`config.mk`:
```
export PLATFORM = asap7
export DESIGN_NAME = ram_rw_arbiter
export DESIGN_NICKNAME = d
export VERILOG_FILES = /design/src/rtl/ram_rw_arbiter.sv
export SDC_FILE = /design/constraint.sdc
export NUM_CORES = 1
export LEC_CHECK = 0
export ABC_AREA = 1
export BUFFER_PORTS_ARGS = -buffer_cell BUFx2_ASAP7_75t_R
export CORE_MARGIN = 0.75
export CORE_UTILIZATION = 48
export CORNER = TC
export DETAILED_ROUTE_END_ITERATION = 6
export GPL_TIMING_DRIVEN = 0
export PLACE_DENSITY = 0.77
export SKIP_LAST_GASP = 1
export SYNTH_ARGS = -nofsm -noshare
export SYNTH_HDL_FRONTEND = slang
export SYNTH_SLANG_ARGS = --single-unit
```
`constraint.sdc`:
```
# times in ps, capacitances in fF
create_clock -name clock -period 350 [get_ports clock]
set_input_delay 17.5 -clock clock [delete_from_list [all_inputs] [get_ports clock]]
set_output_delay 17.5 -clock clock [all_outputs]
set_load 2 [all_outputs]
```
`src/rtl/ram_rw_arbiter.sv`:
```
// Shared memory port arbiter between instruction fetch and load/store.
// Fair round-robin grant, registered memory request, timeout recovery.
module ram_rw_arbiter #(
  parameter int TIMEOUT = 1024
) (
  input  logic        clock,
  input  logic        reset,
  input  logic        if_req_i,
  input  logic [63:0] if_addr_i,
  output logic        if_ready_o,
  output logic [31:0] if_data_o,
  input  logic        ls_req_i,
  input  logic        ls_wen_i,
  input  logic [63:0] ls_addr_i,
  input  logic [63:0] ls_wdata_i,
  input  logic [7:0]  ls_wmask_i,
  input  logic [2:0]  ls_size_i,
  output logic        ls_ready_o,
  output logic [63:0] ls_rdata_o,
  output logic        ram_cen_o,
  output logic        ram_wen_o,
  output logic [63:0] ram_addr_o,
  output logic [63:0] ram_wdata_o,
  output logic [7:0]  ram_wmask_o,
  output logic [2:0]  ram_size_o,
  input  logic        ram_ready_i,
  input  logic [63:0] ram_data_i,
  output logic        err_o
);

  localparam int CLOG = $clog2(TIMEOUT);
  localparam int CW = (CLOG > 10) ? CLOG : 10;

  typedef enum logic [1:0] {IDLE, REQ, RESP} state_t;

  state_t      state_q, state_d;
  logic        last_ls_q, last_ls_d;
  logic [CW-1:0] cnt_q, cnt_d;
  logic        cen_q, cen_d;
  logic        wen_q, wen_d;
  logic [63:0] addr_q, addr_d;
  logic [63:0] wdata_q, wdata_d;
  logic [7:0]  wmask_q, wmask_d;
  logic [2:0]  size_q, size_d;
  logic        if_ready_q, if_ready_d;
  logic [31:0] if_data_q, if_data_d;
  logic        ls_ready_q, ls_ready_d;
  logic [63:0] ls_rdata_q, ls_rdata_d;
  logic        err_q, err_d;
  logic        grant_ls;
  logic        expired;
  logic [63:0] rd;

  assign grant_ls = ls_req_i & (~if_req_i | ~last_ls_q);
  assign expired  = (cnt_q == CW'(TIMEOUT - 1));
  assign rd       = ram_ready_i ? ram_data_i : 64'd0;

  // Next-state: grant in IDLE, wait for memory in REQ, pulse in RESP.
  always_comb begin
    state_d    = state_q;
    last_ls_d  = last_ls_q;
    cnt_d      = cnt_q;
    cen_d      = cen_q;
    wen_d      = wen_q;
    addr_d     = addr_q;
    wdata_d    = wdata_q;
    wmask_d    = wmask_q;
    size_d     = size_q;
    if_ready_d = 1'b0;
    if_data_d  = if_data_q;
    ls_ready_d = 1'b0;
    ls_rdata_d = ls_rdata_q;
    err_d      = err_q;
    unique case (state_q)
      IDLE: begin
        if (if_req_i | ls_req_i) begin
          state_d   = REQ;
          cen_d     = 1'b1;
          cnt_d     = '0;
          last_ls_d = grant_ls;
          if (grant_ls) begin
            wen_d   = ls_wen_i;
            addr_d  = ls_addr_i;
            wdata_d = ls_wdata_i;
            wmask_d = ls_wmask_i;
            size_d  = ls_size_i;
          end else begin
            wen_d   = 1'b0;
            addr_d  = if_addr_i;
            wdata_d = 64'd0;
            wmask_d = 8'd0;
            size_d  = 3'd2;
          end
        end
      end
      REQ: begin
        if (ram_ready_i | expired) begin
          state_d = RESP;
          cen_d   = 1'b0;
          err_d   = err_q | ~ram_ready_i;
          if (last_ls_q) begin
            ls_ready_d = 1'b1;
            ls_rdata_d = wen_q ? 64'd0 : rd;
          end else begin
            if_ready_d = 1'b1;
            if_data_d  = addr_q[2] ? rd[63:32] : rd[31:0];
          end
        end else begin
          cnt_d = cnt_q + 1'b1;
        end
      end
      RESP: state_d = IDLE;
      default: state_d = IDLE;
    endcase
  end

  // State and registered outputs.
  always_ff @(posedge clock) begin
    if (reset) begin
      state_q    <= IDLE;
      last_ls_q  <= 1'b0;
      cnt_q      <= '0;
      cen_q      <= 1'b0;
      wen_q      <= 1'b0;
      addr_q     <= 64'd0;
      wdata_q    <= 64'd0;
      wmask_q    <= 8'd0;
      size_q     <= 3'd0;
      if_ready_q <= 1'b0;
      if_data_q  <= 32'd0;
      ls_ready_q <= 1'b0;
      ls_rdata_q <= 64'd0;
      err_q      <= 1'b0;
    end else begin
      state_q    <= state_d;
      last_ls_q  <= last_ls_d;
      cnt_q      <= cnt_d;
      cen_q      <= cen_d;
      wen_q      <= wen_d;
      addr_q     <= addr_d;
      wdata_q    <= wdata_d;
      wmask_q    <= wmask_d;
      size_q     <= size_d;
      if_ready_q <= if_ready_d;
      if_data_q  <= if_data_d;
      ls_ready_q <= ls_ready_d;
      ls_rdata_q <= ls_rdata_d;
      err_q      <= err_d;
    end
  end

  assign ram_cen_o   = cen_q;
  assign ram_wen_o   = wen_q;
  assign ram_addr_o  = addr_q;
  assign ram_wdata_o = wdata_q;
  assign ram_wmask_o = wmask_q;
  assign ram_size_o  = size_q;
  assign if_ready_o  = if_ready_q;
  assign if_data_o   = if_data_q;
  assign ls_ready_o  = ls_ready_q;
  assign ls_rdata_o  = ls_rdata_q;
  assign err_o       = err_q;

endmodule

```
; Word level (Yosys, flattened, before mapping)
; Index checks and enable logic that the tools add are counted.
[op_classes]
n_eq_ne = 5
reduce_logical = 10
mux = 19
bitwise_logic = 10
add_sub_neg = 1
[op_table]
columns = op, count
row1 = $mux 64, 4
row2 = $mux 32, 1
row3 = $mux 10, 2
row4 = $pmux 10 s2, 1
row5 = $reduce_and 3->1, 4
row6 = $add 10x1->10 const B, 1
row7 = $eq 10x10->1 const B, 1
row8 = $mux 8, 1
row9 = $ne 2x2->1 const B, 3
row10 = $reduce_and 2->1, 3
row11 = $mux 1, 5
row12 = $not 1->1, 5
row13 = $mux 2, 2
row14 = $or 1x1->1, 4
row15 = $pmux 2 s2, 1
row16 = $mux 3, 1
row17 = $reduce_or 3->1, 1
row18 = $eq 2x1->1 const B, 1
row19 = $logic_not 2->1, 1
row20 = $pmux 1 s2, 1
row21 = $reduce_bool 2->1, 1
row22 = $and 1x1->1, 1
[totals]
reg_bits = 253
wordCells = 59
out_inout_bits = 240
inputBits = 273

; Longest topological paths before layout
; Gate-level depths: netlist of the first run.
[logic_depth]
word_depth = 4
depth_mapped = 10
mapped_depth_nobuf = 7

; Least setup slack after synthesis of the first run
; No wires, ideal clock.
[synth_path]
path_kind = register to register
from = reg cnt_q[0]
to = reg if_data_q[2], in the netlist if_data_o[2]
arrival_time_ps = 269.7
required_time_ps = 328.5
period_less_slack_ps = 291.2
setup_ps = 21.5
n_path_buf = 2
path_stages_with_launch = 9
slack_ps = 58.8
path_cell_list = DFFHQNx1 NOR2x2 NAND2x2 NOR3x1 OAI21x1 BUFx3 BUFx4f OAI21x1 AOI21x1
[synth_via]
elab_chain_cells = 3
[synth_lines]
columns = element, line_no
row1 = from (decl), 38  ; logic [CW-1:0] cnt_q, cnt_d;
row2 = from (signal assigned), 137  ; cnt_q <= cnt_d;
row3 = $eq 10x10->1, 55  ; assign expired = (cnt_q == CW'(TIMEOUT - 1));
row4 = $or 1x1->1, 97  ; if (ram_ready_i | expired) begin
row5 = $reduce_and 3->1 (no line), -
row6 = to (signal assigned), 145  ; if_data_q <= if_data_d;
row7 = to (decl), 46  ; logic [31:0] if_data_q, if_data_d;
; No other way between the ends.
; A chain may end at the register's enable or synchronous reset.

; Worst setup path in the final report of the first run
[layout_path]
from = reg state_q[0]
to = reg wdata_q[48], in the netlist ram_wdata_o[48]
[layout_via]
elab_chain_cells = 2
[layout_lines]
columns = element, line_no
row1 = from (decl), 36  ; state_t state_q, state_d;
row2 = from (signal assigned), 135  ; state_q <= state_d;
row3 = $logic_not 2->1, 74  ; unique case (state_q)
row4 = $reduce_and 2->1 (no line), -
row5 = to (signal assigned), 141  ; wdata_q <= wdata_d;
row6 = to (decl), 42  ; logic [63:0] wdata_q, wdata_d;
; No other way between the ends.

==> metrics.txt, run 1 <==
IO Port Bufs=512; synthesis-to-finish area growth=64.7%; Die Span Y=21.1 um; #FFs+latches synth=253; die area=446 um2; asr flop ratio synth=0; Syn. warnings=1; synthesized instance count=1456; via-per-instance ratio=7.56; first-pass GRT wire length=10200 um; post-detail-place hpwl=4400 um; area of the multi-input gates=88.7 um2; Worst Setup End Kind=flop; crit-path cells=NAND2x1 > NOR2x1 > NOR2x1 > BUFx2 > BUFx2 > AO32x1 > BUFx2; die width=21.1 um; fin. max-slew vios=0; Avg Inst Size Synth=0.127 um2; CTS HTree Levels=1; routability cong.=0.643; worst path required time=439 ps; register area=73.8 um2; Total GRT Usage=0.182; Hold Worst Slack=1.15 ps; CTS max path bufs=3; CTS resizes=0; most frequent cell on the critical path=BUFx2; effective utilization at floorplan=0.485; vias in the first global route=18.2k; critical path arrival=439 ps; final setup vio count=0; pin count of the biggest net entering global routing=17; Critical Path Source Type=flop; LEAKAGE=283 nW; Fill cells=1239; Final Hold Viols=0; ys flop type=DFFHQNx1; final core occ=0.798; Slowest-stage cell, CP=DFFHQNx1; DRT iter0 DRCs=596; Detail Route Antenna Nets=0; fmax=2860 MHz; Final #Nets=3222; Synth area leaders=DFFHQNx1 40%, AO32x1 8.8%, NAND3x1 8.5%; Setup Skew=15.0 ps; most frequent cells in the layout=1583 x BUFx2, 260 x INVx1, 253 x DFFHQNx1, 139 x AO32x1, 129 x OR2x2; CTS tree=built; status=complete, no violations; fin crit share=0.998; Synth area leader=DFFHQNx1; critical path class=reg -> reg; vias=23.6k; Total Wirelength=9140 um; syn nets=1729; row cnt=72; DRC Markers=0; share of the synthesized area in the top cell type=0.400; crit-path max cell delay=61 ps; grt total ovfl=0; PD cells=8190 nW/um2; Root Buffer=BUFx4; Hold WC Path Type=in -> reg; worst rel slew slack=0.666; Antenna Cells=0; post-synthesis cell type count=26; MaxCap Viol Count=0; drt first pass iters=5; share of layout cells above drive strength 1=0.614; Final min period=349 ps; crit path max fanout=10; leading cell type in the layout, fill and taps excluded=BUFx2; mapped cell area=185 um2; sequential-to-total area share from yosys stat=0.400; number of clock buffers inserted by TritonCTS=30; Worst-Skew Late Latency=113 ps; clock sinks=253; DR WL/cell=2.93 um; actual slew at the worst max-slew pin=107 ps; # IOs=513; CTS clk-pin slew, worst paths=17 ps; Core Footprint=381 um2; Peak VDD IR=3390 uV
-- critical path: cells and delay by family (launching register included) --
kind,cells,cell delay (ps)
AO/OA/AOI/OAI,1,34
buffers and inverters,3,112
flip-flops,1,61
AND/OR/NAND/NOR,3,112
-- synth_stat cells (all sizes together) (3+ instances only) --
library cell  number
OR2              129
AND3              95
NAND2             29
DFFHQN           253
AOI21            113
NOR2              22
NAND3             98
OAI21            102
AO32             139
AND2              36
BUF              133
OA21               3
OR3                3
AO21              35
INV              261
-- per-stage QoR --
stage / power [mW] / worst slack, ps / instance area, um2 / std cells / setup TNS (ps)
finish: 2.49 / 0.823 / 304 / 3117 / 0
floorplan: 1.29 / 58.8 / 185 / 1456 / 0
global placement: 1.44 / 19.8 / 226 / 2112 / 0
detailed placement: 1.44 / 15.7 / 226 / 2112 / 0
CTS: 2.28 / 13.8 / 267 / 2605 / 0
global route: 2.51 / -1.51 / 304 / 3117 / -2.07
-- power breakdown --
group	total, mW	leakage (nW)	switching [mW]	internal, mW
Combinational	0.731	216	0.381	0.350
Sequential	0.951	56.2	0.0257	0.926
Clock	0.808	11.4	0.366	0.442
Total	2.49	283	0.772	1.72
-- layout make-up --
| class | instances | area share |
|---|---|---|
| repair buffers | 1461 | 0.350 |
| multi-input cells | 809 | 0.292 |
| flip-flops and latches | 253 | 0.243 |
| inverters | 261 | 0.0376 |
| plain buffers | 133 | 0.0352 |
| clock buffers | 52 | 0.0269 |
| well taps | 144 | 0.0138 |
| clock inverters | 4 | 0.00187 |
-- flip-flops by register name, indices dropped and copies added, names as in the netlist --
| register | cells |
|---|---|
| err_o | 1 |
| last_ls_q | 1 |
| ram_wdata_o | 64 |
| cnt_q | 10 |
| ls_rdata_o | 64 |
| ls_ready_o | 1 |
| state_q | 2 |
| ram_size_o | 3 |
| ram_wen_o | 1 |
| ram_addr_o | 64 |
| ram_cen_o | 1 |
| ram_wmask_o | 8 |
| if_ready_o | 1 |
| if_data_o | 32 |
-- final timing paths --
path                       from              end  slack (ps)  depth (start not counted)
setup / recovery     state_q[0]  ram_wdata_o[48]         0.8                          7
hold / removal    ram_data_i[1]     if_data_o[1]           1                          6
setup reg to reg     state_q[0]  ram_wdata_o[48]         0.8                          7
hold reg to reg        cnt_q[9]         cnt_q[9]          62                          1
-- routing by layer --
metal / global-route usage / wire, um / share of wire
M3: 0.380 / 4210 / 0.46
M2: 0.336 / 2170 / 0.24
M5: 0.0794 / 953 / 0.10
M7: 0.000751 / 66 / 0.0072
M6: 0.00140 / 46 / 0.0050
M4: 0.0940 / 1700 / 0.19
-- what timing repair did --
action,CTS,global route
setup buffers,0,0
hold endpoints to repair,247,247
hold buffers,437,512
-- cells by family (layout without fill, tap and decap cells) --
kind of cell	after synthesis	in the layout	synth area share
AOI/OAI and AO/OA	395	395	0.244
and+or+nand+nor	413	413	0.236
DFF	253	253	0.400
buffers and inverters	394	1911	0.120
xor gates and xnor gates	1	1	0.000869
(Power assumes the default switching activity.)
==> inputs of run 2 (changes only) <==
--- a/config.mk
+++ b/config.mk
@@ -10,9 +10,11 @@
 export CORE_MARGIN = 0.75
 export CORE_UTILIZATION = 48
 export CORNER = TC
+export CTS_BUF_LIST = BUFx8_ASAP7_75t_R
 export DETAILED_ROUTE_END_ITERATION = 6
 export GPL_TIMING_DRIVEN = 0
 export PLACE_DENSITY = 0.77
+export REMOVE_ABC_BUFFERS = 1
 export SKIP_LAST_GASP = 1
 export SYNTH_ARGS = -nofsm -noshare
 export SYNTH_HDL_FRONTEND = slang
==> run 2 against run 1 <==
Net effect:
- the flow now finishes with violations (negative setup slack)
- wire length fell by 23%
- non-clock buffer count fell by 383
- worst hold slack improved by 0.62 ps
- sequential share of layout area rose by 1.8 points
- flip-flop and latch count did not move
- final area fell by 6.7%
- global-route usage fell by 2.3 points
- setup slack got worse by 4.5 ps
- sequential power barely moved
- combinational power fell by 11%
- core utilization fell by 5.3 points
- die area did not move
- critical endpoint is now ls_rdata_o[27]
==> metrics.txt, run 2 (synthesized netlist as in run 1, its figures left out) <==
Core Footprint=381 um2; Final #Nets=2840; hold endpoint=ram_wdata_o[17]; die area=446 um2; vias=19.9k; DRT iter0 DRCs=412; DRC Markers=0; top routing layer in use=M7; CTS tree=built; DR WL/cell=2.59 um; IO Port Bufs=512; fin crit share=1.01; most frequent cell on the critical path=BUFx24; Worst Setup End Kind=flop; effective utilization at floorplan=0.485; post-detail-place hpwl=3910 um; drt first pass iters=6; # IOs=513; clock sinks=253; violated checks=negative setup slack; grt total ovfl=0; routed length on M4=1100 um; most frequent cells in the layout=1137 x BUFx2, 268 x INVx1, 249 x DFFHQNx1, 139 x AO32x1, 129 x OR2x2; CTS clk-pin slew, worst paths=18 ps; WL M2=1880 um; fin. max-slew vios=0; worst min-delay path startpoint=ls_wdata_i[17]; Worst Reg-to-Reg Cells=6; actual slew at the worst max-slew pin=240 ps; die width=21.1 um; Total GRT Usage=0.159; Crit path max-delay family=buffers and inverters; Hold Path Cell Cnt=5; final core occ=0.745; Fill cells=1442; register area=73.9 um2; CTS HTree Levels=1; Slowest-stage cell, CP=DFFHQNx3; Hold WC Path Type=in -> reg; Antenna Cells=0; Die Span Y=21.1 um; Final min period=354 ps; status=finished, violations left; pin count of the biggest net entering global routing=66; LEAKAGE=271 nW; Final Power=2.36 mW; area of the multi-input gates=88.9 um2; critical path class=reg -> reg; final setup vio count=11; FF-to-FF setup slack=-4 ps; first-pass GRT wire length=9140 um; crit path max fanout=36; Worst-Skew Late Latency=90 ps; worst path required time=417 ps; worst path buffer plus inverter count=4; share of layout cells above drive strength 1=0.556; Total Wirelength=7080 um; RR Startpoint=last_ls_q; worst rel slew slack=0.251; R2R Path End=ls_rdata_o[27]; routability cong.=0.582; row cnt=72; PD cells=8320 nW/um2; crit-path max cell delay=81 ps; Final Hold Viols=0; Peak VDD IR=4250 uV; unrepaired setup endpoints after global routing=yes; Critical Path Source Type=flop; number of clock buffers inserted by TritonCTS=31; critical path arrival=421 ps; PnR worst setup slack=-3.70 ps; synthesis-to-finish area growth=53.7%; M3 wire length=3450 um; Root Buffer=BUFx8; crit-path cells=BUFx24 > INVx5 > BUFx24 > BUFx24 > NAND3x1 > AOI21x1; fmax=2830 MHz; MaxCap Viol Count=0; Detail Route Antenna Nets=0; leading cell type in the layout, fill and taps excluded=BUFx2; CTS max path bufs=3; vias in the first global route=17.1k; via-per-instance ratio=7.28; Setup Skew=10.0 ps
## run 2: cell count changes in the layout (fill, tap and decap cells not counted), moves of 7 or more
cell     before   now
INVx1       260   268
BUFx16f       0     7
BUFx10        5    21
BUFx2      1583  1137
BUFx6f        0    17
BUFx4f       15     1
BUFx8        27    42
BUFx3         8    18
## run 2: worst max path at each step
stage | start | end | cells after the start | slack (ps)
final | last_ls_q | ls_rdata_o[27] | 6 | -4
after detailed placement | last_ls_q | ram_wdata_o[23] | 7 | -97
after global routing | state_q[0] | ram_wdata_o[43] | 9 | -10
after floorplan | last_ls_q | ls_rdata_o[0] | 3 | -1196
after CTS | ram_addr_o[2] | ram_addr_o[2] | 3 | -6
after global placement | last_ls_q | ls_rdata_o[62] | 3 | -1645
## run 2: cell type report
cell class	instances	area share
repair buffers	1211	0.342
clock inverters	16	0.00288
flip-flops and latches	253	0.260
well taps	144	0.0148
inverters	261	0.0406
multi-input cells	809	0.313
clock buffers	42	0.0259
## run 2: tightest hold or removal path, delay by kind of cell
| family | cells | cell delay, ps |
|---|---|---|
| AO/OA/AOI/OAI | 1 | 23 |
| buffers and inverters | 4 | 66 |
## run 2: routing by layer
layer / vias up / track usage
M2: 9951 / 0.305
M6: 10 / 0
M5: 30 / 0.0782
M3: 2220 / 0.322
M1: 7092 / -
M4: 602 / 0.0753
M7: - / 0
## run 2: power breakdown
part	switching [mW]	leakage [nW]	total, mW	internal (mW)
registers	0.0234	56.5	0.952	0.929
logic	0.328	204	0.651	0.322
clock network	0.344	10.6	0.757	0.413
## run 2: repair_timing
| item | 4_1_cts | 5_1_grt |
|---|---|---|
| setup buffers | 7 | 12 |
| pin swaps | 4 | 4 |
| gates cloned | 0 | 3 |
| endpoints found under the setup margin | 227 | 116 |
| endpoints found under the hold margin | 248 | 152 |
| gates resized for setup | 7 | 4 |
| hold buffers | 421 | 206 |
## run 2: stage by stage
step           setup TNS [ps]  setup slack (ps)  area (um2)  instances  hold slack, ps
2_1_floorplan         -231486             -1196         174       1323            12.2
3_3_place_gp          -329185             -1645         215       1979            44.4
3_5_place_dp            -9492             -97.2         227       2029            43.3
4_1_cts                 -5.97             -5.97         267       2515           -28.0
5_1_grt                  -114             -9.94         284       2736           0.883
6_report                -16.1             -3.70         284       2736            1.77
==> inputs of run 3 (changes only) <==
--- a/config.mk
+++ b/config.mk
@@ -13,8 +13,7 @@
 export CTS_BUF_LIST = BUFx8_ASAP7_75t_R
 export DETAILED_ROUTE_END_ITERATION = 6
 export GPL_TIMING_DRIVEN = 0
-export PLACE_DENSITY = 0.77
-export REMOVE_ABC_BUFFERS = 1
+export PLACE_DENSITY = 0.75
 export SKIP_LAST_GASP = 1
 export SYNTH_ARGS = -nofsm -noshare
 export SYNTH_HDL_FRONTEND = slang
==> run 3 against run 2 <==
Net effect:
- the flow now finishes without violations
- final cell count rose by 2.1%
- setup slack improved by 18 ps
- core utilization fell by 1.0 points
- critical path type unchanged
- largest power group unchanged
==> metrics.txt, run 3 (synthesized netlist as in run 1, its figures left out) <==
NetSw=0.708 mW; status=complete, no violations; Clock power frac=0.321; post-detail-place hpwl=4460 um; Final min period=336 ps; MaxCap Viol Count=0; synthesis-to-finish area growth=51.6%; Die Span Y=21.1 um; Worst-Skew Late Latency=92 ps; row cnt=72; CTS max path bufs=3; DRC Markers=0; Worst Setup End Kind=flop; Logic pwr share=0.274; worst rel slew slack=0.679; CTS HTree Levels=1; fin cells=2793; Hold Worst Slack=1.60 ps; effective utilization at floorplan=0.485; routability cong.=0.624; Setup Skew=10.1 ps; PnR worst setup slack=14.4 ps; via-per-instance ratio=7.39; grt total ovfl=0; die area=446 um2; fmax=2980 MHz; unrepaired setup endpoints after global routing=no; crit path from=cnt_q[0]; Detail Route Antenna Nets=0; IO Port Bufs=512; Antenna Cells=0; vias in the first global route=18.0k; crit path max fanout=10; R2R Path End=if_data_o[8]; Total Wirelength=7660 um; worst path required time=420 ps; clock sinks=253; final setup vio count=0; Core Footprint=381 um2; die width=21.1 um; RR Startpoint=cnt_q[0]; Hold WC Path Type=in -> reg; sequential share of power=0.405; # IOs=513; PD cells=8370 nW/um2; Worst Reg-to-Reg Cells=8; Internal Power=1.63 mW; DRT iter0 DRCs=391; vias=20.6k; Final Hold Viols=0; fin crit share=0.959; final instance area=280 um2; DR WL/cell=2.74 um; Final #Nets=2899; Critical Path Source Type=flop; actual slew at the worst max-slew pin=103 ps; Total GRT Usage=0.179; Peak VDD IR=3750 uV; Critical Path Sink=if_data_o[8]; number of clock buffers inserted by TritonCTS=31; CTS tree=built; placed insts=2112; first-pass GRT wire length=10000 um; placed inst area=226 um2; FF-to-FF setup slack=14 ps; share of layout cells above drive strength 1=0.565; fin. max-slew vios=0; CTS clk-pin slew, worst paths=18 ps; Root Buffer=BUFx8; setup TNS=0 ps; critical path arrival=406 ps; leading cell type in the layout, fill and taps excluded=BUFx2; LEAKAGE=258 nW; critical path class=reg -> reg; most frequent cells in the layout=1255 x BUFx2, 264 x INVx1, 253 x DFFHQNx1, 139 x AO32x1, 129 x OR2x2; pin count of the biggest net entering global routing=17; DP Worst Slack=23.8 ps; drt first pass iters=6; switch share=0.302
[run 3: changes by cell type in the layout (fill, tap and decap cells not counted), sizes merged]
| cell | delta |
|---|---|
| BUF | +58 |
| INV | -1 |
[run 3: worst min-delay path by stage]
stage	from	end	slack, ps	depth (start not counted)
6_report	ls_wdata_i[14]	ram_wdata_o[14]	2	5
4_1_cts	ram_data_i[20]	ls_rdata_o[20]	-25	4
3_5_place_dp	ls_wdata_i[41]	ram_wdata_o[41]	45	2
2_1_floorplan	ls_size_i[0]	ram_size_o[0]	28	1
3_3_place_gp	ls_wdata_i[32]	ram_wdata_o[32]	44	2
5_1_grt	ls_wdata_i[47]	ram_wdata_o[47]	-1	5
[run 3: power by group through the flow]
stage,sequential (mW),clock [mW],combinational [mW]
6_report,0.949,0.751,0.642
5_1_grt,0.949,0.771,0.654
4_1_cts,0.945,0.733,0.566
3_5_place_dp,0.972,0,0.470
3_3_place_gp,0.971,0,0.467
2_1_floorplan,0.970,0,0.316
[run 3: layout make-up]
type,instances,area [um2]
fill,1476,101
multi-input combinational,809,88.7
timing repair buffer,1137,82.9
sequential,253,73.8
inverter,261,11.4
buffer,133,10.7
clock buffer,41,7.17
tap,144,4.20
clock inverter,15,0.948
[run 3: worst max-delay path: stages (launching register included)]
cell	delay [ps]
DFFHQNx1	75
NOR2x2	35
NAND2x2	34
NOR3x1	19
OAI21x1	33
BUFx3	44
BUFx4f	36
OAI21x1	16
AOI21x1	13
[run 3: through the flow]
stage	util	power, mW
after CTS	0.698	2.24
after global placement	0.594	1.44
after global routing	0.734	2.38
after detailed placement	0.594	1.44
after floorplan	-	1.29
final	0.734	2.34
[run 3: routing by layer]
metal  up-vias  track usage  wire length (um)
M1        7208            -                 -
M2       10241        0.337              2030
M3        2584        0.364              3620
M4         590       0.0894              1370
M5           8       0.0852               638
M6           2            0                 3
M7           -            0                 1
[run 3: what timing repair did]
item | CTS | global route
gates resized for setup | 0 | 0
setup buffers | 0 | 0
hold buffers | 434 | 191
endpoints found under the hold margin | 236 | 156
